==> config.mk <==
export PLATFORM = ihp-sg13g2
export DESIGN_NAME = sha_round_controller
export DESIGN_NICKNAME = d
export VERILOG_FILES = /design/src/rtl/sha_pkg.sv /design/src/rtl/sha_w_sched.sv /design/src/rtl/sha_round_controller.sv
export SDC_FILE = /design/constraint.sdc
export NUM_CORES = 2
export LEC_CHECK = 0
export ABC_CLOCK_PERIOD_IN_PS = 5500
export CAP_MARGIN = 20
export CORE_UTILIZATION = 23
export DETAILED_ROUTE_END_ITERATION = 8
export DONT_BUFFER_PORTS = 1
export SETUP_SLACK_MARGIN = 0.05
export SYNTH_ARGS = -nofsm -noshare
export SYNTH_HDL_FRONTEND = slang
export SYNTH_SLANG_ARGS = --single-unit
==> constraint.sdc <==
create_clock -name clk -period 5.5 [get_ports clk]
set_input_delay 0.55 -clock clk [delete_from_list [all_inputs] [get_ports clk]]
set_output_delay 0.55 -clock clk [all_outputs]
set_load 0.01 [all_outputs]
==> src/rtl/sha_pkg.sv <==
// Shared types, widths and message-schedule helpers for the SHA-256 round
// controller and its W-schedule sub-block.
package sha_pkg;

  localparam int WORD_W         = 32;
  localparam int BLOCK_W        = 512;
  localparam int ROUNDS_DEFAULT = 64;

  typedef enum logic [2:0] {
    ST_IDLE,
    ST_LOAD,
    ST_ROUND,
    ST_UPDATE,
    ST_DONE
  } state_e;

  function automatic logic [WORD_W-1:0] sigma0(input logic [WORD_W-1:0] x);
    return {x[6:0], x[31:7]} ^ {x[17:0], x[31:18]} ^ {3'b000, x[31:3]};
  endfunction

  function automatic logic [WORD_W-1:0] sigma1(input logic [WORD_W-1:0] x);
    return {x[16:0], x[31:17]} ^ {x[18:0], x[31:19]} ^ {10'b0, x[31:10]};
  endfunction

endpackage

==> src/rtl/sha_w_sched.sv <==
// SHA-256 message schedule: 16-word sliding window holding W[t..t+15].
// Each shift presents W[t] on wt and appends W[t+16] to the window.
module sha_w_sched
  import sha_pkg::*;
(
  input  logic               clk,
  input  logic               rst,
  input  logic               load,
  input  logic               shift,
  input  logic [BLOCK_W-1:0] blk,
  output logic [WORD_W-1:0]  wt
);

  logic [WORD_W-1:0] win_q [16];
  logic [WORD_W-1:0] win_d [16];
  logic [WORD_W-1:0] wt_q;
  logic [WORD_W-1:0] wt_d;
  logic [WORD_W-1:0] new_w;

  always_comb begin
    new_w = sigma1(win_q[14]) + win_q[9] + sigma0(win_q[1]) + win_q[0];
    wt_d  = wt_q;
    for (int i = 0; i < 16; i++) begin
      win_d[i] = win_q[i];
    end
    if (load) begin
      for (int i = 0; i < 16; i++) begin
        win_d[i] = blk[BLOCK_W-1-WORD_W*i -: WORD_W];
      end
    end else if (shift) begin
      wt_d = win_q[0];
      for (int i = 0; i < 15; i++) begin
        win_d[i] = win_q[i+1];
      end
      win_d[15] = new_w;
    end
  end

  always_ff @(posedge clk) begin
    if (rst) begin
      for (int i = 0; i < 16; i++) begin
        win_q[i] <= '0;
      end
      wt_q <= '0;
    end else begin
      for (int i = 0; i < 16; i++) begin
        win_q[i] <= win_d[i];
      end
      wt_q <= wt_d;
    end
  end

  assign wt = wt_q;

endmodule

==> src/rtl/sha_round_controller.sv <==
// SHA-256 round sequencer: accepts 512-bit blocks and drives the compression
// core through load, ROUNDS rounds, hash update and final digest strobe.
//
//   state   | meaning
//   --------+-----------------------------------------------------------
//   IDLE    | waiting for a block; blk_ready high
//   LOAD    | core copies H into a..h (and loads IV on a message's first block)
//   ROUND   | one compression round per cycle, round_idx 0..ROUNDS-1
//   UPDATE  | core adds working vars into H
//   DONE    | digest_dv strobe after the message's last block
module sha_round_controller
  import sha_pkg::*;
#(
  parameter int ROUNDS = ROUNDS_DEFAULT
) (
  input  logic               clk,
  input  logic               rst,
  input  logic [BLOCK_W-1:0] blk_data,
  input  logic               blk_dv,
  input  logic               blk_last,
  output logic               blk_ready,
  output logic               round_en,
  output logic [5:0]         round_idx,
  output logic [WORD_W-1:0]  wt,
  output logic               core_init,
  output logic               core_load,
  output logic               core_update,
  output logic               digest_dv,
  output logic               busy
);

  localparam logic [5:0] LAST_IDX = 6'(ROUNDS - 1);

  state_e     state_q, state_d;
  logic [5:0] round_idx_q, round_idx_d;
  logic       first_blk_q, first_blk_d;
  logic       last_q, last_d;
  logic       round_en_q, round_en_d;
  logic       core_init_q, core_init_d;
  logic       core_load_q, core_load_d;
  logic       core_update_q, core_update_d;
  logic       digest_dv_q, digest_dv_d;
  logic       busy_q, busy_d;
  logic       sched_load;
  logic       sched_shift;

  always_comb begin
    state_d     = state_q;
    round_idx_d = '0;
    first_blk_d = first_blk_q;
    last_d      = last_q;
    case (state_q)
      ST_IDLE: begin
        if (blk_dv) begin
          last_d  = blk_last;
          state_d = ST_LOAD;
        end
      end
      ST_LOAD: begin
        first_blk_d = 1'b0;
        state_d     = ST_ROUND;
      end
      ST_ROUND: begin
        if (round_idx_q == LAST_IDX) begin
          state_d = ST_UPDATE;
        end else begin
          round_idx_d = round_idx_q + 6'd1;
        end
      end
      ST_UPDATE: begin
        state_d = last_q ? ST_DONE : ST_IDLE;
      end
      ST_DONE: begin
        first_blk_d = 1'b1;
        state_d     = ST_IDLE;
      end
      default: begin
        state_d = ST_IDLE;
      end
    endcase

    // Outputs are registered, so they are decoded from the state being entered.
    round_en_d    = (state_d == ST_ROUND);
    core_load_d   = (state_d == ST_LOAD);
    core_init_d   = (state_d == ST_LOAD) && first_blk_q;
    core_update_d = (state_d == ST_UPDATE);
    digest_dv_d   = (state_d == ST_DONE);
    busy_d        = (state_d != ST_IDLE);
  end

  always_ff @(posedge clk) begin
    if (rst) begin
      state_q       <= ST_IDLE;
      round_idx_q   <= '0;
      first_blk_q   <= 1'b1;
      last_q        <= 1'b0;
      round_en_q    <= 1'b0;
      core_init_q   <= 1'b0;
      core_load_q   <= 1'b0;
      core_update_q <= 1'b0;
      digest_dv_q   <= 1'b0;
      busy_q        <= 1'b0;
    end else begin
      state_q       <= state_d;
      round_idx_q   <= round_idx_d;
      first_blk_q   <= first_blk_d;
      last_q        <= last_d;
      round_en_q    <= round_en_d;
      core_init_q   <= core_init_d;
      core_load_q   <= core_load_d;
      core_update_q <= core_update_d;
      digest_dv_q   <= digest_dv_d;
      busy_q        <= busy_d;
    end
  end

  // Shifting on entry to each round makes wt hold W[t] during round t.
  assign sched_load  = (state_q == ST_IDLE) && blk_dv;
  assign sched_shift = (state_d == ST_ROUND);

  sha_w_sched u_w_sched (
    .clk   (clk),
    .rst   (rst),
    .load  (sched_load),
    .shift (sched_shift),
    .blk   (blk_data),
    .wt    (wt)
  );

  assign blk_ready   = (state_q == ST_IDLE) && !rst;
  assign round_en    = round_en_q;
  assign round_idx   = round_idx_q;
  assign core_init   = core_init_q;
  assign core_load   = core_load_q;
  assign core_update = core_update_q;
  assign digest_dv   = digest_dv_q;
  assign busy        = busy_q;

endmodule

==> metrics.txt <==
Final Core Density 0.260; post-place setup slack around 2.1 ns; Vias/cell approximately 6.2; critical path's top delay family compound AO/OA/AOI/OAI gates; hold_buf cts 0; routability-driven placement congestion ratio around 0.55; mapped cell area 0.0616 sq mm; grt total ovfl 0; Core ar. around 0.27 sq mm; area of the multi-input gates about 0.030 sq mm; crit path launch type register; relative slew slack 0.651; peak supply drop 7.61 mV; Placed Cells 4,966; ranking of synthesized cells by area dfrbpq_1, a21oi_1, nand2_1, nor2_1, xnor2_1; share of post-route cells with drive strength above 1 0.0237; pins over their fanout limit 2; YS warnings 1; CTS buffer count 88; most numerous cell in the Yosys netlist nand2_1; Largest stage delay, worst path 0.26 ns; Worst setup EP type register; I/O Buffers 0; min cycle time layout between 3 and 4 ns; GRT Total Usage 0.0820; # Post-CTS Setup Buffers 0; first-pass GRT wire length 268,000 microns; # fillers 18,314; Clock Sinks 560; Synth Register Bits 560; deepest clock path buffer count 3; top_reg_cell synth dfrbpq_1; clock skew around 0.021 ns; Die Y around 550 microns; Final Hold Vio Count 0; worst-skew pair later-pin latency 0.37 ns; WP buf/inv 0; initial drt markers between 2,000 and 2,500; H-tree depth 4; cts repair resizes 0; CTS tree built; Crit Path Class register to register; Hold Crit Class input port to register; crit path cell chain xnor2_1 -> xnor2_1 -> xor2_1 -> xnor2_1 -> and3_1 -> o21ai_1 -> a221oi_1 -> or3_1 -> a21oi_2 -> o21ai_1 -> nand3_1 -> a21oi_2 -> a21oi_2 -> a221oi_1 -> o21ai_1 -> mux2_2 -> a21o_1 -> and3_1; DR WL/cell approximately 39 microns; die width between 500 and 600 microns; synth cell count leaders nand2_1, a21oi_1, nor2_1; Power per Cell Area around 180 mW/mm^2; Worst EP arrival approximately 3.7 ns; Cell variety after synth 39; vias in the first global route between 20,000 and 30,000; Pre-antenna DRT Iters 5; Worst path slowest cell a21oi_2; setup TNS 0 ns; wire length on Metal3 about 95,000 microns; worst-margin pin slew just under 0.9 ns; # setup viols final 0; largest area contributor in the netlist dfrbpq_1; Vias ~31,000; final wirelength 200,000 microns; Initial Util 0.232; part of the cycle the worst path needs 0.629; max-slew violations 0; setup ws final ~2 ns; Ports approximately 560; area grow syn2layout 12.0%; RSZ-0062 raised after global routing no; WL Metal2 slightly above 90,000 microns; Critical Path RT roughly 5.8 ns; Detail Route Antenna Nets 0; Leakage roughly 13,000 nW; Max Clk Rate between 0.2 and 0.3 GHz; failing checks fanout limit; # DRC 0; Worst-path clk slew 0.03 ns; NumNets Final around 5,600; die area 0.305 sq mm; synthesized area per cell ~14 sq um; ANT cells 0; Crit Path Max Fanout 8; Metal4 wire len ~11,000 microns; tap cells 0; initial antenna violation count 3; Core Rows roughly 140; sequential share of the synthesized area 0.445; Yosys top cell area share 0.445; status complete, but fails checks; Post-Synthesis Cells approximately 4,500; largest net degree at the start of global routing between 500 and 600; Max-Cap Viols 0; FF+latch area ~0.027 sq mm; HPWL after DPL 168,000 microns; root buffer cell buf_16; top sig layer Metal5; Final Instance Count excl. Fillers slightly above 5,000
## cells in the final DEF, fill, tap and decap left out, drive strengths merged
cell,netlist,final
nand2,1134,1134
a21oi,1092,1092
nor2,623,623
dfrbpq,560,560
tiehi,1,560
buf,461,452
xnor2,229,229
o21ai,81,81
xor2,50,50
nand3,41,41
a21o,36,36
inv,34,36
and2,32,32
a221oi,30,30
nand2b,26,26
nor2b,15,15
nor3,14,14
a22oi,12,12
nand4,10,10
or2,10,10
and3,6,6
mux2,5,5
and4,4,4
nand3b,3,3
or3,3,3
nor4,2,2
or4,1,1
## routing by layer
metal / up-vias / global-route usage
Metal3: 1149 / 0.141
Metal1: 15710 / -
Metal4: 23 / 0.00550
Metal5: - / 0
Metal2: 14467 / 0.185
## where the power goes
group / switching [W] / internal [W]
Clock: 0.00140 / 0.00259
Sequential: 0.000244 / 0.00595
Combinational: 0.00160 / 0.000849
Total: 0.00324 / 0.00939
## state kept, by name, indices dropped and copies added (netlist names)
signal and count:
busy 1, u_w_sched.win_q 512, round_en 1, core_init 1, core_update 1, state_q 3, first_blk_q 1, core_load 1
last_q 1, round_idx 6, u_w_sched.wt 32
## path summary, 6_finish.rpt
path         slack [ns]                                start  cells past startpoint                             endpoint
max reg2reg        2.04  u_w_sched.win_q[0][37]$_SDFFE_PP0P_                     18  u_w_sched.win_q[7][62]$_SDFFE_PP0P_
max                2.04  u_w_sched.win_q[0][37]$_SDFFE_PP0P_                     18  u_w_sched.win_q[7][62]$_SDFFE_PP0P_
min reg2reg        0.30                  last_q$_SDFFE_PP0P_                      1                state_q[2]$_SDFF_PP0_
min                0.26                                  rst                      1  u_w_sched.win_q[1][51]$_SDFFE_PP0P_
## metrics by stage
step / hold slack [ns] / power (W) / cell area [sq um]
3_5_place_dp: 0.299 / 0.00863 / 64500
5_1_grt: 0.178 / 0.0131 / 69000
2_1_floorplan: 0.267 / 0.00800 / 65700
6_report: 0.260 / 0.0126 / 69000
4_1_cts: 0.133 / 0.0126 / 69000
3_3_place_gp: 0.291 / 0.00858 / 64500
## cell type report
type                    count  share of cell area
clock inverters             2            0.000158
multi-input cells        3459               0.438
inverters                  34             0.00271
clock buffers              98              0.0644
tie cells                 560              0.0589
flip-flops and latches    560               0.398
repair buffers            354              0.0378
## worst reg2reg max path: stages (launching register included)
cell	delay, ns
dfrbpq_1	0.25
xnor2_1	0.14
xnor2_1	0.21
xor2_1	0.20
xnor2_1	0.16
and3_1	0.19
o21ai_1	0.08
a221oi_1	0.24
or3_1	0.23
a21oi_2	0.10
o21ai_1	0.15
nand3_1	0.25
a21oi_2	0.26
a21oi_2	0.14
a221oi_1	0.19
o21ai_1	0.18
mux2_2	0.18
a21o_1	0.10
and3_1	0.11
## kinds of logic (layout without fill, tap and decap cells)
group	after synthesis	count (layout)	share of synthesized area
AO/OA/AOI/OAI	1251	1251	0.190
XOR/XNOR	279	279	0.0657
buffers and inverters	495	488	0.0637
flip-flops	560	560	0.445
multiplexers	5	5	0.00153
other	1	560	0.000118
AND/OR/NAND/NOR	1924	1924	0.234
(Power assumes the default switching activity.)
